**src/rtl/cfg_bus_arbiter.sv**
```systemverilog
// cfg_bus_arbiter: round-robin arbiter sharing one register-access bus among
// NUM_REQ config masters and routing each transaction to one of NUM_SLV slaves.
// Ports:
//   clock, reset                  rising-edge clock, async active-low reset
//   req_valid/_ready/_write       per-requester handshake and direction
//   req_sel/_addr/_wdata          packed per-requester slave index, address, data
//   rsp_valid/_rdata/_err         one-cycle response to the owning requester
//   slv_wr_en/_rd_en              one-hot slave strobes
//   slv_address/_write_data       shared slave address and write data
//   slv_read_data                 packed read data from every slave
module cfg_bus_arbiter #(
    parameter int unsigned NUM_REQ = 2,
    parameter int unsigned NUM_SLV = 4,
    parameter int unsigned SEL_W   = 3,
    parameter int unsigned ADDR_W  = 4,
    parameter int unsigned DATA_W  = 8,
    parameter int unsigned RD_LAT  = 1
) (
    input  logic                        clock,
    input  logic                        reset,
    input  logic [NUM_REQ-1:0]          req_valid,
    output logic [NUM_REQ-1:0]          req_ready,
    input  logic [NUM_REQ-1:0]          req_write,
    input  logic [NUM_REQ*SEL_W-1:0]    req_sel,
    input  logic [NUM_REQ*ADDR_W-1:0]   req_addr,
    input  logic [NUM_REQ*DATA_W-1:0]   req_wdata,
    output logic [NUM_REQ-1:0]          rsp_valid,
    output logic [DATA_W-1:0]           rsp_rdata,
    output logic                        rsp_err,
    output logic [NUM_SLV-1:0]          slv_wr_en,
    output logic [NUM_SLV-1:0]          slv_rd_en,
    output logic [ADDR_W-1:0]           slv_address,
    output logic [DATA_W-1:0]           slv_write_data,
    input  logic [NUM_SLV*DATA_W-1:0]   slv_read_data
);

    localparam int unsigned PTR_W    = (NUM_REQ > 1) ? $clog2(NUM_REQ) : 1;
    localparam int unsigned SEL_N    = 1 << SEL_W;
    localparam int unsigned CNT_W    = 2;
    localparam int unsigned CNT_INIT = (RD_LAT > 0) ? RD_LAT - 1 : 0;

    typedef enum logic [1:0] {IDLE, ISSUE, WAIT, RESP} state_e;

    state_e             state_q, state_d;
    // Pointer doubles as the grantee index once a request has been taken.
    logic [PTR_W-1:0]   ptr_q, ptr_d;
    logic               write_q, write_d;
    logic [SEL_W-1:0]   sel_q, sel_d;
    logic [ADDR_W-1:0]  addr_q, addr_d;
    logic [DATA_W-1:0]  wdata_q, wdata_d;
    logic [CNT_W-1:0]   cnt_q, cnt_d;
    logic [NUM_SLV-1:0] wr_en_q, wr_en_d;
    logic [NUM_SLV-1:0] rd_en_q, rd_en_d;
    logic [NUM_REQ-1:0] rsp_valid_q, rsp_valid_d;
    logic [DATA_W-1:0]  rsp_rdata_q, rsp_rdata_d;
    logic               rsp_err_q, rsp_err_d;

    logic [SEL_W-1:0]   sel_arr   [NUM_REQ];
    logic [ADDR_W-1:0]  addr_arr  [NUM_REQ];
    logic [DATA_W-1:0]  wdata_arr [NUM_REQ];
    // Sized to the full select range so an out-of-range select reads zero.
    logic [DATA_W-1:0]  rd_arr    [SEL_N];

    logic               gnt_found;
    logic [PTR_W-1:0]   gnt_idx;
    int unsigned        cand;
    logic               sel_ok;

    // Unpack the flat request and read-data buses.
    always_comb begin
        for (int unsigned i = 0; i < NUM_REQ; i++) begin
            sel_arr[i]   = req_sel[i*SEL_W +: SEL_W];
            addr_arr[i]  = req_addr[i*ADDR_W +: ADDR_W];
            wdata_arr[i] = req_wdata[i*DATA_W +: DATA_W];
        end
        for (int unsigned i = 0; i < SEL_N; i++) begin
            rd_arr[i] = '0;
        end
        for (int unsigned i = 0; i < NUM_SLV; i++) begin
            rd_arr[i] = slv_read_data[i*DATA_W +: DATA_W];
        end
    end

    // Round-robin search starting one past the last grantee.
    always_comb begin
        gnt_found = 1'b0;
        gnt_idx   = ptr_q;
        cand      = 0;
        for (int unsigned k = 1; k <= NUM_REQ; k++) begin
            cand = 32'(ptr_q) + k;
            if (cand >= NUM_REQ) begin
                cand = cand - NUM_REQ;
            end
            if (!gnt_found && req_valid[PTR_W'(cand)]) begin
                gnt_found = 1'b1;
                gnt_idx   = PTR_W'(cand);
            end
        end
    end

    // Ready is gated by reset so nothing is accepted while the block is held.
    always_comb begin
        req_ready = '0;
        if (reset && (state_q == IDLE) && gnt_found) begin
            req_ready[gnt_idx] = 1'b1;
        end
    end

    assign sel_ok = (32'(sel_q) < NUM_SLV);

    // Next-state and registered-output logic; strobes and responses are
    // computed one cycle early so they come straight from flops.
    always_comb begin
        state_d     = state_q;
        ptr_d       = ptr_q;
        write_d     = write_q;
        sel_d       = sel_q;
        addr_d      = addr_q;
        wdata_d     = wdata_q;
        cnt_d       = cnt_q;
        wr_en_d     = '0;
        rd_en_d     = '0;
        rsp_valid_d = '0;
        rsp_rdata_d = '0;
        rsp_err_d   = 1'b0;
        case (state_q)
            IDLE: begin
                if (gnt_found) begin
                    ptr_d   = gnt_idx;
                    write_d = req_write[gnt_idx];
                    sel_d   = sel_arr[gnt_idx];
                    addr_d  = addr_arr[gnt_idx];
                    wdata_d = wdata_arr[gnt_idx];
                    if (32'(sel_arr[gnt_idx]) < NUM_SLV) begin
                        if (req_write[gnt_idx]) begin
                            wr_en_d = NUM_SLV'(1) << sel_arr[gnt_idx];
                        end else begin
                            rd_en_d = NUM_SLV'(1) << sel_arr[gnt_idx];
                        end
                    end
                    state_d = ISSUE;
                end
            end
            ISSUE: begin
                if (!sel_ok) begin
                    rsp_err_d   = 1'b1;
                    rsp_valid_d = NUM_REQ'(1) << ptr_q;
                    state_d     = RESP;
                end else if (write_q) begin
                    rsp_valid_d = NUM_REQ'(1) << ptr_q;
                    state_d     = RESP;
                end else if (RD_LAT == 0) begin
                    rsp_rdata_d = rd_arr[sel_q];
                    rsp_valid_d = NUM_REQ'(1) << ptr_q;
                    state_d     = RESP;
                end else begin
                    cnt_d   = CNT_W'(CNT_INIT);
                    state_d = WAIT;
                end
            end
            WAIT: begin
                if (cnt_q == '0) begin
                    rsp_rdata_d = rd_arr[sel_q];
                    rsp_valid_d = NUM_REQ'(1) << ptr_q;
                    state_d     = RESP;
                end else begin
                    cnt_d = cnt_q - CNT_W'(1);
                end
            end
            RESP: begin
                state_d = IDLE;
            end
            default: begin
                state_d = IDLE;
            end
        endcase
    end

    // State and output registers.
    always_ff @(posedge clock or negedge reset) begin
        if (!reset) begin
            state_q     <= IDLE;
            ptr_q       <= PTR_W'(NUM_REQ - 1);
            write_q     <= 1'b0;
            sel_q       <= '0;
            addr_q      <= '0;
            wdata_q     <= '0;
            cnt_q       <= '0;
            wr_en_q     <= '0;
            rd_en_q     <= '0;
            rsp_valid_q <= '0;
            rsp_rdata_q <= '0;
            rsp_err_q   <= 1'b0;
        end else begin
            state_q     <= state_d;
            ptr_q       <= ptr_d;
            write_q     <= write_d;
            sel_q       <= sel_d;
            addr_q      <= addr_d;
            wdata_q     <= wdata_d;
            cnt_q       <= cnt_d;
            wr_en_q     <= wr_en_d;
            rd_en_q     <= rd_en_d;
            rsp_valid_q <= rsp_valid_d;
            rsp_rdata_q <= rsp_rdata_d;
            rsp_err_q   <= rsp_err_d;
        end
    end

    assign slv_wr_en      = wr_en_q;
    assign slv_rd_en      = rd_en_q;
    assign slv_address    = addr_q;
    assign slv_write_data = wdata_q;
    assign rsp_valid      = rsp_valid_q;
    assign rsp_rdata      = rsp_rdata_q;
    assign rsp_err        = rsp_err_q;

endmodule

```
**config.mk**
```make
export PLATFORM = ihp-sg13g2
export DESIGN_NAME = cfg_bus_arbiter
export DESIGN_NICKNAME = d
export VERILOG_FILES = /design/src/rtl/cfg_bus_arbiter.sv
export SDC_FILE = /design/constraint.sdc
export NUM_CORES = 1
export LEC_CHECK = 0
export ABC_CLOCK_PERIOD_IN_PS = 990
export BUFFER_PORTS_ARGS = -buffer_cell sg13g2_buf_2
export CAP_MARGIN = 20
export CELL_PAD_IN_SITES_DETAIL_PLACEMENT = 0
export CELL_PAD_IN_SITES_GLOBAL_PLACEMENT = 1
export CORE_MARGIN = 22
export CORE_UTILIZATION = 35
export DETAILED_ROUTE_END_ITERATION = 8
export GPL_TIMING_DRIVEN = 0
export HOLD_SLACK_MARGIN = 0.03
export PLACE_DENSITY_LB_ADDON = 0.05
export REMOVE_ABC_BUFFERS = 1
export SETUP_SLACK_MARGIN = 0.5
export SKIP_LAST_GASP = 1
export SLEW_MARGIN = 15
export SYNTH_ARGS = -nofsm -noshare
export SYNTH_HDL_FRONTEND = slang
export SYNTH_SLANG_ARGS = --single-unit
```
**constraint.sdc**
```tcl
create_clock -name clock -period 0.99 [get_ports clock]
set_input_delay 0.099 -clock clock [delete_from_list [all_inputs] [get_ports clock]]
set_output_delay 0.099 -clock clock [all_outputs]
set_load 0.005 [all_outputs]
```
# After elaboration in Yosys (flattened, before gate mapping)
# Index checks and enable logic that the tools add are counted.
# word_totals
register_bits	40
elab_cells	102
in_bits	68
out_inout_bits	33
# op_classes
magnitude_cmp	10
n_eq_ne	8
addsub	5
n_shift	2
n_reduce_logical	11
n_mux	52
bitwise	2
# ops
op	n
$mux W8	7
$mux W4	11
$bmux W8 S3	1
$mux W2	9
$mux W1	17
$ne A2 B2 Y1 const B	5
$mux W3	3
$pmux W2 S2	2
$pmux W2 S4	1
$lt A1 B2 Y1 const B	3
$lt A3 B3 Y1 const B	2
$eq A2 B2 Y1 const B	2
$ge A2 B2 Y1 const B	2
$ge A4 B4 Y1 const B	1
$logic_and A1 B1 Y1	4
$logic_not A2 Y1	2
$not A3 Y4	1
$reduce_and A2 Y1	2
$reduce_and A4 Y1	1
$shl A1 B3 Y4 const A	1
$add A1 B2 Y3 const B	1
$ge A3 B2 Y1 const B	1
$add A1 B1 Y2 const B	1
$eq A2 B1 Y1 const B	1
other kinds (8)	9

# Depth between registers and ports, before layout
# Gate-level depths: netlist (run 1).
# depth
ltp_word	18
ltp_mapped	6
depth_no_buf	4

# Worst setup path before layout (run 1)
# Ideal clock, no wire load.
# synth_path
path_type	register to register
from	register ptr_q
to	register sel_q[2]
required_time_ns	0.868
path_buffers	2
arrival_ns	0.835
path_slack_ns	0.033
synth_period_minus_slack_ns	0.957
stages_incl_launch_ff	7
setup_ns	0.122
cell_sequence	dfrbpq_1 > nand2_2 > o21ai_1 > buf_8 > buf_8 > mux2_1 > mux2_1
# synth_via
elab_chain_len	13
word_cells_on_any_way	23
classes_between	4 x add/sub; 2 x order compare; 13 x mux; 1 x bitwise; 3 x reduce/logical
# synth_rtl
item	line_no	text
start: declaration	46	logic [PTR_W-1:0] ptr_q, ptr_d;
start signal: assignment	183	ptr_q <= PTR_W'(NUM_REQ - 1);
start signal: assignment	196	ptr_q <= ptr_d;
parallel branches: the longest is 13 deep, another holds $add A1 B2 Y3	-	
end signal: assignment	198	sel_q <= sel_d;
end: declaration	48	logic [SEL_W-1:0] sel_q, sel_d;
# Parallel ways; which one is timed is not known. The select of a mux whose other input is x is not followed.
# A chain may end at the register's enable or synchronous reset.

# Worst setup path after layout (run 1)
# layout_path
from	register state_q[0]
to	output req_ready[1]
# layout_via
elab_chain_len	4
# layout_rtl
item	line_no	text
start: declaration	44	state_e state_q, state_d;
start signal: assignment	195	state_q <= state_d;
$logic_not A2 Y1	104	if (reset && (state_q == IDLE) && gnt_found) begin
$logic_and A1 B1 Y1 (2 in a row)	104	
$mux W2	104	
end: declaration	22	output logic [NUM_REQ-1:0] req_ready,
# Every way passes these cells.

==> results.txt, run 1 <==
Of all nets on the critical path, the largest fanout is 2. The internal cell power came out at 5.24 mW. The relative max-transition margin is 0.906. Final hold analysis gives a worst-case slack of 0.111 ns.

The clock transition at the register clock pins on the worst setup and hold paths after CTS is about 0.04 ns. The total length of routed wires came out at 9040 µm. In the finished design, the share of the clock period the worst path needs comes to 1.13.

Counting tap cells, the placed design contains a total of roughly 270 instances. The worst-case register-to-register setup slack is -0.10 ns. The share of total power in sequential cells is 0.462.

The relative area change from synthesis to final layout is 48.6%. The number of nets in the layout came out at 378. The number of global-route vias before repair is 1,794. For this block, the via count after detailed routing is around 1,700. STA classifies the critical path startpoint as a flip-flop.

The full die area is 21,300 µm². The count of unresolved DRC violations after routing came out at 0. Across the VDD grid, the largest voltage drop is between 0.009 and 0.01 V.

The final reports fail on negative setup slack. The final setup violation count came out at 25. The filler cell count in the final layout came out at 551. Entering global routing, the biggest net connects 9 pins. The number of endpoints with negative hold slack in the final report is 0.

Across every metal layer, demand over resource in global routing totals 0.0582. The height of the chip is 146 µm. The count of buffer and inverter cells on the critical path came out at 4.

Once detail routing completed, the nets flagged for antenna violations numbered 0. Clock latency on the worst-skew pair, taken at its later pin, is 0.23 ns. The origin of the worst min-delay path is req_sel[4].

The worst register-to-register path begins at state_q[0]$_DFFE_PN0P_. The finished layout holds between 300 and 400 standard cells, fillers aside. The sum of net half-perimeters after detailed placement came out at 6970 µm.

The arrival time reported for the critical path endpoint came out at 1.02 ns. The clock passes through at most 2 buffers. Once layout is done, the placed cells without fillers occupy 5400 µm². The achievable clock frequency came out at 895 MHz. The port buffer count is 100. Walking the worst path, the cells encountered are buf_8 -> nor2_2 -> nor2b_2 -> buf_8 -> buf_16 -> nand2_2 -> nor2_2 -> buf_2. The flow inserted 0 tap cells. The run finished, with violations left. The cell depth of the worst hold path is 3.

The number of antenna violations at the first check in global routing is 0. The power share of the combinational group came out at 0.438. The area of the multi-input gates came out at 1590 µm².

The routability-driven placement congestion ratio came out at between 0.5 and 0.6. The fraction of the core area covered by cells at the end of the flow is 0.540. The longest individual stage delay on the worst path came out at 0.19 ns.

The slowest stage of the critical path belongs to the cell dfrbpq_2. In this run, CTS created clock tree buffers numbering 9. The switching part of the total is 0.227. Counting every sink on the clock net gives 40.

The routed via count divided by cell count came out at 5.37. The worst path setup slack after routing came out at -0.127 ns. The number of I/O pins came out at 101. STA puts the critical path data required time at 0.89 ns. In this run, synthesis produced a sequential element count of 40. TritonCTS built the clock tree. The time the final worst path needs with I/O delays and setup is 1.12 ns. The antenna diode count is 0. The final number of max-transition violations is 0. The static leakage is 334 nW. The number of unique standard cell types used by synthesis is 25. The combined area of all synthesized cells came out at 3630 µm².

The worst setup path is captured at an output pin. The relative contribution of the clock network to total power came out at 0.100. The end point of the most critical hold path is slv_wr_en[1]$_DFF_PN0_. The class of the worst hold path is primary input to flip-flop. The final routed wire length divided by cell count is 29.3 µm. The slew of the pin with the lowest slew margin is ~0.23 ns.

Counting cells, the worst reg-to-reg path comes to 6. The flip-flop and latch area came out at 1970 µm². The count of hold-fix buffers inserted at cts is 0.

The H-tree depth reported by CTS is 3. The average cell area after synthesis came out at around 23 µm². The number of DRC markers after the initial detailed-route iteration came out at 50. The wire length of the first global-routing pass is roughly 13,000 µm. Setup repair after global routing could not meet its margin everywhere.

The proportion of layout cells with a drive suffix above 1 is 0.513. The starting density of the core is 0.363. The length of the first detailed-routing pass in iterations is 4. The total overflow left after global routing is 0. The destination of the worst register-to-register timing path is slv_wr_en[1]$_DFF_PN0_. The total core area is 10,000 µm². The clock arrives with approximately 0.0042 ns of skew. The number of max-fanout violations in the final report was 0. The floorplan step set the die width to 146 µm. The number of cells produced by synthesis is 156. The switching power summed over all nets came out at 1.54 mW.

The max capacitance violation total came out at 0. After floorplanning, the core was divided into 26 placement rows. The power density over the cells is 1260 nW/µm².

The number of warning messages in the yosys log is 1. CTS placed an instance of buf_4 at the clock tree root. The part of the Yosys area used for sequential elements is 0.540.

The cell family contributing the most delay on the critical path is buffers and inverters. The critical path is of the flip-flop to output pin type. The area of placed instances is 4530 µm².
==> per-layer routing <==
layer / up-vias / routed length, µm / global-route usage / part of all wire
Metal1: 914 / - / - / -
Metal2: 726 / 5050 / 0.150 / 0.56
Metal3: 13 / 3900 / 0.0903 / 0.43
Metal4: 0 / 88 / 0 / 0.0097
Metal5: - / 0 / 0 / 0
==> final cells by class <==
type	instances	area share
sequential	40	0.366
timing repair buffer	150	0.313
multi-input combinational	106	0.294
clock buffer	9	0.0242
inverter	3	0.00303
==> Yosys cell counts <==
cell       n  share of area
inv_1      3         0.0045
nand2b_1   2         0.0050
buf_1      1         0.0020
mux2_2     2          0.011
nor4_2     1         0.0060
nand2_2    1         0.0030
dfrbpq_1  40           0.54
xor2_1     1         0.0040
and4_1     5          0.020
and3_1     3          0.010
nor2_2     1         0.0030
nor2b_1    5          0.012
nor3_1     4          0.010
buf_2      2         0.0050
or2_1      1         0.0025
buf_8      4          0.026
o21ai_1    5          0.012
a22oi_1    2         0.0060
mux2_1    31           0.15
nand2_1    7          0.014
nor2_1    10          0.020
and2_1    10          0.025
a21oi_1    4          0.010
mux4_1     8          0.084
nand4_1    3         0.0090
==> worst reg2reg max path, stage by stage (launching register included) <==
cell	delay (ns)
dfrbpq_2	0.19
buf_8	0.07
nor2_2	0.06
buf_2	0.11
nand4_1	0.14
o21ai_1	0.20
and4_1	0.19
==> cells in the final DEF, fill, tap and decap left out, drive strengths merged <==
| master | Yosys | layout |
|---|---|---|
| buf | 7 | 159 |
| dfrbpq | 40 | 40 |
| mux2 | 33 | 33 |
| nor2 | 11 | 11 |
| and2 | 10 | 10 |
| mux4 | 8 | 8 |
| nand2 | 8 | 8 |
| o21ai | 5 | 5 |
| and4 | 5 | 5 |
| nor2b | 5 | 5 |
| a21oi | 4 | 4 |
| nor3 | 4 | 4 |
| inv | 3 | 3 |
| nand4 | 3 | 3 |
| and3 | 3 | 3 |
| a22oi | 2 | 2 |
| nand2b | 2 | 2 |
| nor4 | 1 | 1 |
| or2 | 1 | 1 |
| xor2 | 1 | 1 |
==> cells by family after synthesis <==
kind of cell / Yosys count / share of synthesized area
AND/OR/NAND/NOR: 53 / 0.140
multiplexers: 41 / 0.250
flip-flops: 40 / 0.540
AO/OA/AOI/OAI: 11 / 0.0285
buffers and inverters: 10 / 0.0375
XOR/XNOR: 1 / 0.00400
==> power groups by stage <==
stage,combinational [mW],clock (mW),sequential (mW)
after floorplan,1.22,0,3.22
after global placement,1.86,0,3.29
after detailed placement,2.01,0,3.16
after CTS,2.71,0.716,3.12
after global routing,3.18,0.763,3.17
final,2.97,0.680,3.13
==> worst max-delay path by stage <==
stage	startpoint	endpoint	slack (ns)	cells after the start
2_1_floorplan	ptr_q$_DFFE_PN1P_	slv_wr_en[0]$_DFF_PN0_	-0.53	3
3_3_place_gp	ptr_q$_DFFE_PN1P_	slv_wr_en[0]$_DFF_PN0_	-0.96	3
3_5_place_dp	state_q[0]$_DFFE_PN0P_	req_ready[1]	-0.44	8
4_1_cts	state_q[0]$_DFFE_PN0P_	req_ready[1]	-0.13	8
5_1_grt	state_q[0]$_DFFE_PN0P_	slv_rd_en[2]$_DFF_PN0_	-0.20	6
6_report	state_q[0]$_DFFE_PN0P_	req_ready[1]	-0.13	8
==> repair_timing <==
item | in CTS | in global routing
setup endpoints to repair | 101 | 82
gates resized for setup | 55 | 22
pin swaps | 6 | 5
setup buffers | 27 | 7
==> through the flow <==
stage               TNS (ns)  setup WS (ns)  power [mW]
floorplan             -12.73         -0.529        4.45
global placement      -23.90         -0.957        5.15
detailed placement    -10.41         -0.437        5.16
CTS                    -2.06         -0.134        6.55
global route           -3.40         -0.205        7.12
finish                 -1.98         -0.127        6.78
==> registers in the layout (all words and copies together), names as in the netlist, 2 cells and up <==
signal / cells
cnt_q: 2
slv_write_data: 8
slv_wr_en: 4
sel_q: 3
rsp_valid: 2
slv_rd_en: 4
state_q: 2
rsp_rdata: 8
slv_address: 4
Note: power is estimated with default switching activity, not from simulation.
==> run 2, diff against run 1 <==
Settings changed: ABC_CLOCK_PERIOD_IN_PS 990 to 1200, CORE_UTILIZATION 35 to 38.
Clock period 0.99 ns to 1.2 ns, I/O delays scaled along.
==> run 2 against run 1 <==
Effect of this change:
- the run now ends clean
- clock-buffer cell count unchanged
- clock power down 18%
- clock skew about the same
- register-to-register slack better by 0.18 ns
- worst hold slack better by 0.0040 ns
- total power down 21%
- worst setup slack better by 0.18 ns
- sequential power down 18%
- critical path depth unchanged
- via count down 3.8%
- largest power group unchanged
==> results.txt, run 2 (synthesis gave the netlist of run 1 again) <==
The filler cell count in the final layout is 504 (was 551). The number of antenna violations at the first check in global routing was 0 (unchanged). The count of unresolved DRC violations after routing is 0 (unchanged).

The sum of net half-perimeters after detailed placement is 7070 µm (was 6970 µm). The worst-case register-to-register setup slack was 0.08 ns (was -0.10 ns). Most frequent cells in the layout: 109 x buf_2, 37 x dfrbpq_1, 31 x mux2_1 (was 103 x buf_2, 33 x dfrbpq_1, 31 x mux2_1).

The final routed wire length divided by cell count is 30.1 µm (was 29.3 µm). The global route total overflow is 0 (unchanged). The number of nets in the layout came out at 370 (was 378). The number of DRC markers after the initial detailed-route iteration came out at 84 (was 50). The total length of routed wires is 9030 µm (was 9040 µm). The top fanout value on the critical path is 2 (unchanged). The number of I/O pins was 101 (unchanged). The length of the first detailed-routing pass in iterations came out at 4 (unchanged). Static timing analysis puts the maximum clock frequency at 874 MHz. The final setup violation count came to 0 (was 25). Worst-path cell chain: buf_8 -> nor2_2 -> nor2b_2 -> buf_2 -> buf_8 -> nand2_2 -> nor2_2 -> buf_2 (was buf_8 -> nor2_2 -> nor2b_2 -> buf_8 -> buf_16 -> nand2_2 -> nor2_2 -> buf_2). The port buffer count is 100 (unchanged). The proportion of layout cells with a drive suffix above 1 is 0.490 (was 0.513). The H-tree depth reported by CTS is 3 (unchanged). The launching element type of the critical path was a flip-flop (unchanged). The post-route total power is 5.33 mW (was 6.78 mW). The leading cell type in the layout, fill and taps excluded is buf_2 (unchanged). The final instance area is 5140 µm² (was 5400 µm²). The max capacitance violation total came out at 0 (unchanged).

The relative area change from synthesis to final layout came out at 41.5% (was 48.6%). The length of routed wiring on Metal2 came to 5290 µm (was 5050 µm). The worst clock skew on the final layout is 0.00447 ns (was 0.00415 ns). The arrival time reported for the critical path endpoint came out at 1.02 ns (about the same). Setup repair after global routing missed its margin: true (unchanged). The maximum number of buffers from clock root to sink came out at 2 (unchanged). The kind of end point of the critical path is an output pin (unchanged). The routability-driven placement congestion ratio is 0.536 (was 0.551).

The number of global-route vias before repair came out at 1,664 (was 1,794). The TritonCTS buffer count is 9 (unchanged). The number of endpoints with negative hold slack in the final report came out at 0 (unchanged). The number of core rows was 25 (was 26).

The count of buffer and inverter cells on the critical path is 4 (unchanged). The die outline width is 142 µm (was 146 µm). The total via count in the routed design is 1,591 (was 1,653).

The sink count of the clock tree came out at 40 (unchanged). The final critical-path share of the clock period is 0.953. The final number of max-transition violations came out at 0 (unchanged).

The clock transition at the register clock pins on the worst setup and hold paths after CTS came to 0.04 ns (about the same). The final sum of negative setup slack is 0 ns (was -1.98 ns). The starting density of the core is 0.394 (was 0.363). The fraction of Metal2 tracks used by global routing came out at 0.161 (was 0.150).

The area of placed instances came out at 4530 µm² (about the same). The clock root buffer is buf_4 (unchanged). The startpoint-to-endpoint class of the critical path is flip-flop to output pin (unchanged). The number of nets still failing antenna checks after routing came to 0 (unchanged). The number of max-fanout violations in the final report is 0 (unchanged). The slew of the pin with the lowest slew margin was 0.237 ns (was 0.235 ns). The power density over the cells came out at 1040 nW/µm² (was 1260 nW/µm²).

The routed length on Metal3 is 3680 µm (was 3900 µm). The height of the chip was 142 µm (was 146 µm). The number of well-tap cells placed is 0 (unchanged). The static leakage came to 292 nW (was 334 nW). The pin count of the biggest net entering global routing was 9 (unchanged). The endpoint required time on the critical path came out at 1.08 ns (was 0.89 ns). The routed length on Metal4 is 54 µm (was 88 µm). The clock period could shrink to 1.14 ns.

The TritonCTS clock tree was built (unchanged). The worst hold slack after final layout came out at 0.115 ns (was 0.111 ns). The standard cell with the maximum stage delay on the critical path is dfrbpq_2 (unchanged).

The class of the worst hold path is primary input to flip-flop (unchanged). Outcome: complete, no violations (was finished, violations left). The relative max-transition margin is 0.905 (was 0.906).

The routed via count divided by cell count came out at 5.30 (was 5.37). The full die area was 20,100 µm² (was 21,300 µm²). The critical path's top delay family is buffers and inverters (unchanged). The wire length of the first global-routing pass came out at 12,700 µm (was 13,100 µm). The Metal3 track demand over resource in global routing came out at 0.0903 (about the same). The fraction of the core area covered by cells at the end of the flow is 0.558 (was 0.540). The Metal4 routing resource usage after global routing was 0 (unchanged).

The total core area is 9210 µm² (was 10,000 µm²). The antenna diode count is 0 (unchanged). The later-pin clock latency in the skew report came to 0.23 ns (about the same). The peak ir drop on the vdd network is 0.00448 V (was 0.00911 V).

The overall global routing resource usage was 0.0607 (was 0.0582). The routing layer with the top usage in global route is Metal2 (unchanged). The longest individual stage delay on the worst path came out at 0.19 ns (about the same).
## run 2: worst reg2reg max path: stages, from the launching register on
cell	delay (ns)
dfrbpq_2	0.19
buf_8	0.07
nor2_2	0.05
buf_2	0.08
buf_8	0.07
nand4_1	0.11
o21ai_1	0.22
and4_1	0.20
## run 2: layer usage
| layer | share of wire | up-vias |
|---|---|---|
| Metal1 | - | 896 |
| Metal2 | 0.59 | 684 |
| Metal3 | 0.41 | 11 |
| Metal4 | 0.0060 | 0 |
| Metal5 | 0 | - |
## run 2: timing repair
action	in CTS	in global routing
endpoints found under the setup margin	40	40
gates resized for setup	30	21
hold buffers	0	0
pin swaps	6	9
setup buffers	15	12
## run 2: power by group
group / total, mW / internal [mW] / switching [mW]
Sequential: 2.57 / 2.42 / 0.144
Combinational: 2.20 / 1.42 / 0.780
Clock: 0.558 / 0.274 / 0.283
## run 2: stage by stage
step | setup slack, ns | std cells
finish | 0.0559 | 300
floorplan | -0.319 | 149
global placement | -0.740 | 249
detailed placement | -0.223 | 264
global route | -0.0128 | 300
CTS | 0.0575 | 288
## run 2: area by class of cell
cell class	count	area, µm²	share of cell area
sequential	40	1970	0.382
timing repair buffer	142	1450	0.283
clock buffer	9	131	0.0254
inverter	3	16.3	0.00318
multi-input combinational	106	1570	0.306
## run 2: final timing paths
path                                               to                    from  cells past startpoint
min in group asynchronous        sel_q[0]$_DFFE_PN0P_                   reset                      2
max                                      req_ready[0]  state_q[0]$_DFFE_PN0P_                      8
min reg2reg                      cnt_q[0]$_DFFE_PN0P_    cnt_q[0]$_DFFE_PN0P_                      2
max reg2reg                    slv_wr_en[0]$_DFF_PN0_  state_q[0]$_DFFE_PN0P_                      7
max in group asynchronous  slv_address[2]$_DFFE_PN0P_                   reset                      3
min                            slv_rd_en[1]$_DFF_PN0_              req_sel[0]                      3
==> run 3, diff against run 2 <==
Settings changed: REMOVE_ABC_BUFFERS 1 to unset.
==> run 3 against run 2 <==
Effect of this change:
- clock-buffer cell count rose by 6
- largest cell class unchanged
- highest routed layer unchanged
- final area is 5.3% higher
- worst hold slack better by 0.0069 ns
- via count rose by 1.0%
- total power rose by 7.1%
- register-to-register slack got worse by 0.02 ns
==> results.txt, run 3 (synthesis gave the netlist of run 1 again) <==
The switching power summed over all nets was 1.27 mW (was 1.21 mW). The count of unresolved DRC violations after routing came out at 0 (unchanged). The final critical-path share of the clock period came to 0.951 (was 0.953).

The H-tree depth reported by CTS came to 3 (unchanged). The arrival time reported for the critical path endpoint is 1.25 ns (was 1.02 ns). The total via count in the routed design was 1,607 (was 1,591).

The final instance area is 5410 µm² (was 5140 µm²). The area of the multi-input gates came out at 1570 µm² (about the same). The end point of the most critical hold path is slv_wr_en[1]$_DFF_PN0_ (was slv_rd_en[1]$_DFF_PN0_).

The static leakage is 286 nW (was 292 nW). The number of nets still failing antenna checks after routing is 0 (unchanged). The top fanout value on the critical path came to 8 (was 2). The relative max-transition margin came out at 0.907 (was 0.905).

The pin count of the biggest net entering global routing came to 9 (unchanged). The final number of max-transition violations came to 0 (unchanged). The global route total overflow was 0 (unchanged). The TritonCTS clock tree was built (unchanged). The final setup violation count came out at 0 (unchanged). The peak ir drop on the vdd network came out at 0.0124 V (was 0.00448 V). The longest individual stage delay on the worst path is 0.19 ns (about the same).

The final sum of negative setup slack is 0 ns (unchanged). The clock transition at the register clock pins on the worst setup and hold paths after CTS came out at 0.04 ns (about the same). The most frequent cell on the critical path is buf_16.

The final routed wire length divided by cell count is 29.9 µm (was 30.1 µm). The origin of the worst min-delay path is req_sel[4] (was req_sel[0]). The flip-flop and latch area was 1970 µm² (unchanged). The critical path's top delay family is buffers and inverters (unchanged). The startpoint of the worst-slack reg-to-reg timing path is state_q[0]$_DFFE_PN0P_ (unchanged). The full die area came out at 20,100 µm² (unchanged).

The area of placed instances came out at 4720 µm² (was 4530 µm²). The number of I/O pins came to 101 (unchanged). The switching part of the total was 0.223 (was 0.226).

The fraction of the core area covered by cells at the end of the flow came to 0.588 (was 0.558). The internal cell power came out at 4.43 mW (was 4.12 mW). The total length of routed wires came out at 9070 µm (was 9030 µm). The proportion of layout cells with a drive suffix above 1 is 0.475 (was 0.490).

The sum of net half-perimeters after detailed placement came out at 7200 µm (was 7070 µm). The number of max-fanout violations in the final report is 0 (unchanged). The wire length of the first global-routing pass came to 12,900 µm (was 12,700 µm). The number of endpoints with negative hold slack in the final report is 0 (unchanged).

The destination of the worst register-to-register timing path is ptr_q$_DFFE_PN1P_ (was slv_wr_en[0]$_DFF_PN0_). The count of hold-fix buffers inserted at cts is 0 (unchanged). The maximum number of buffers from clock root to sink is 2 (unchanged).

The share of total power in sequential cells came to 0.446 (was 0.482). The overall global routing resource usage came to 0.0620 (was 0.0607). The worst path setup slack after routing came out at 0.0584 ns (was 0.0559 ns).

The total core area came out at 9210 µm² (unchanged). The count of buffer and inverter cells on the critical path was 7 (was 4). The length of the first detailed-routing pass in iterations came out at 4 (unchanged).

The antenna diode count is 0 (unchanged). The number of nets in the layout came out at 367 (was 370). The launching element type of the critical path was a flip-flop (unchanged). The routability-driven placement congestion ratio was 0.616 (was 0.536).

The clock root buffer is buf_4 (unchanged). The slew of the pin with the lowest slew margin came out at 0.234 ns (was 0.237 ns). Worst-path cell chain: nor2_2 -> nor2b_2 -> buf_8 -> buf_16 -> buf_16 -> buf_2 -> buf_16 -> buf_16 -> buf_16 -> mux2_1 (was buf_8 -> nor2_2 -> nor2b_2 -> buf_2 -> buf_8 -> nand2_2 -> nor2_2 -> buf_2). The kind of end point of the critical path is a flip-flop (was output pin). The cell depth of the worst hold path is 3 (unchanged).

The relative area change from synthesis to final layout came out at 49.0% (was 41.5%). Setup repair after global routing missed its margin: true (unchanged). The number of nets in the synthesized netlist is 224. The power density over the cells came out at 1050 nW/µm² (was 1040 nW/µm²).

The TritonCTS buffer count is 9 (unchanged). The filler cell count in the final layout is 475 (was 504). The height of the chip came out at 142 µm (unchanged).

The number of core rows is 25 (unchanged). The startpoint-to-endpoint class of the critical path is flip-flop to flip-flop (was flip-flop to output pin). The routed via count divided by cell count is 5.30 (about the same).

The leading cell type in the layout, fill and taps excluded is buf_2 (unchanged). The starting density of the core was 0.394 (unchanged). The sink count of the clock tree is 40 (unchanged). The later-pin clock latency in the skew report is 0.23 ns (about the same). The endpoint required time on the critical path is 1.31 ns (was 1.08 ns). Outcome: complete, no violations (unchanged). The number of global-route vias before repair came to 1,754 (was 1,664).

The max capacitance violation total came out at 0 (unchanged). The number of well-tap cells placed is 0 (unchanged). The power share of the combinational group came out at 0.441 (was 0.414).

The standard cell with the maximum stage delay on the critical path is dfrbpq_2 (unchanged). The port buffer count came to 100 (unchanged). The worst-case register-to-register setup slack is 0.06 ns (was 0.08 ns). The achievable clock frequency is 876 MHz (was 874 MHz). The class of the worst hold path is primary input to flip-flop (unchanged). The post-placement worst setup slack was -0.389 ns (was -0.223 ns). The worst clock skew on the final layout was 0.00371 ns (was 0.00447 ns). The number of DRC markers after the initial detailed-route iteration was 69 (was 84). The time the final worst path needs with I/O delays and setup came out at 1.14 ns (about the same). The count of cells along the worst register-to-register path came out at 10 (was 7). Most frequent cells in the layout: 102 x buf_2, 37 x dfrbpq_1, 31 x mux2_1 (was 109 x buf_2, 37 x dfrbpq_1, 31 x mux2_1). The relative contribution of the clock network to total power was 0.113 (was 0.105).

The die outline width came out at 142 µm (unchanged). The number of antenna violations at the first check in global routing came to 0 (unchanged).
[run 3: per-layer routing]
metal,share of wire,wire length [µm],GRT usage
Metal5,0,0,0
Metal4,0.0084,76,0
Metal3,0.51,4600,0.110
Metal2,0.48,4390,0.141
[run 3: cell type report]
cell class / count / share of cell area
inverters: 3 / 0.00302
repair buffers: 132 / 0.281
clock buffers: 15 / 0.0322
flip-flops and latches: 40 / 0.363
plain buffers: 7 / 0.0312
multi-input cells: 106 / 0.290
[run 3: tightest hold or removal path: cells and delay by family]
| kind | cells | cell delay [ns] |
|---|---|---|
| AND/OR/NAND/NOR | 2 | 0.15 |
| buffers and inverters | 1 | 0.06 |
[run 3: worst max path at each step]
stage	start	end	slack (ns)	depth (start not counted)
after global routing	state_q[0]$_DFFE_PN0P_	req_ready[1]	-0.007	8
after CTS	state_q[0]$_DFFE_PN0P_	req_ready[1]	0.05	8
after global placement	state_q[1]$_DFFE_PN0P_	req_ready[0]	0.11	7
after detailed placement	state_q[1]$_DFFE_PN0P_	sel_q[1]$_DFFE_PN0P_	-0.39	7
after floorplan	ptr_q$_DFFE_PN1P_	sel_q[2]$_DFFE_PN0P_	0.28	6
final	state_q[0]$_DFFE_PN0P_	ptr_q$_DFFE_PN1P_	0.06	10
[run 3: per-stage QoR]
stage	hold WS [ns]	std cells	power (mW)
after global placement	0.287	256	4.42
after floorplan	0.217	156	3.86
final	0.122	303	5.71
after global routing	0.113	303	5.97
after detailed placement	0.289	270	4.49
after CTS	0.113	298	5.54
[run 3: timing repair]
action / in CTS / in global routing
gates resized for setup: 27 / 12
pin swaps: 7 / 5
setup buffers: 13 / 5
endpoints found under the setup margin: 41 / 41
[run 3: power by group through the flow]
| stage | clock (mW) | combinational (mW) | sequential [mW] |
|---|---|---|---|
| after global placement | 0 | 1.82 | 2.59 |
| final | 0.643 | 2.52 | 2.55 |
| after global routing | 0.713 | 2.68 | 2.58 |
| after floorplan | 0 | 1.29 | 2.58 |
| after CTS | 0.662 | 2.33 | 2.55 |
| after detailed placement | 0 | 1.89 | 2.59 |
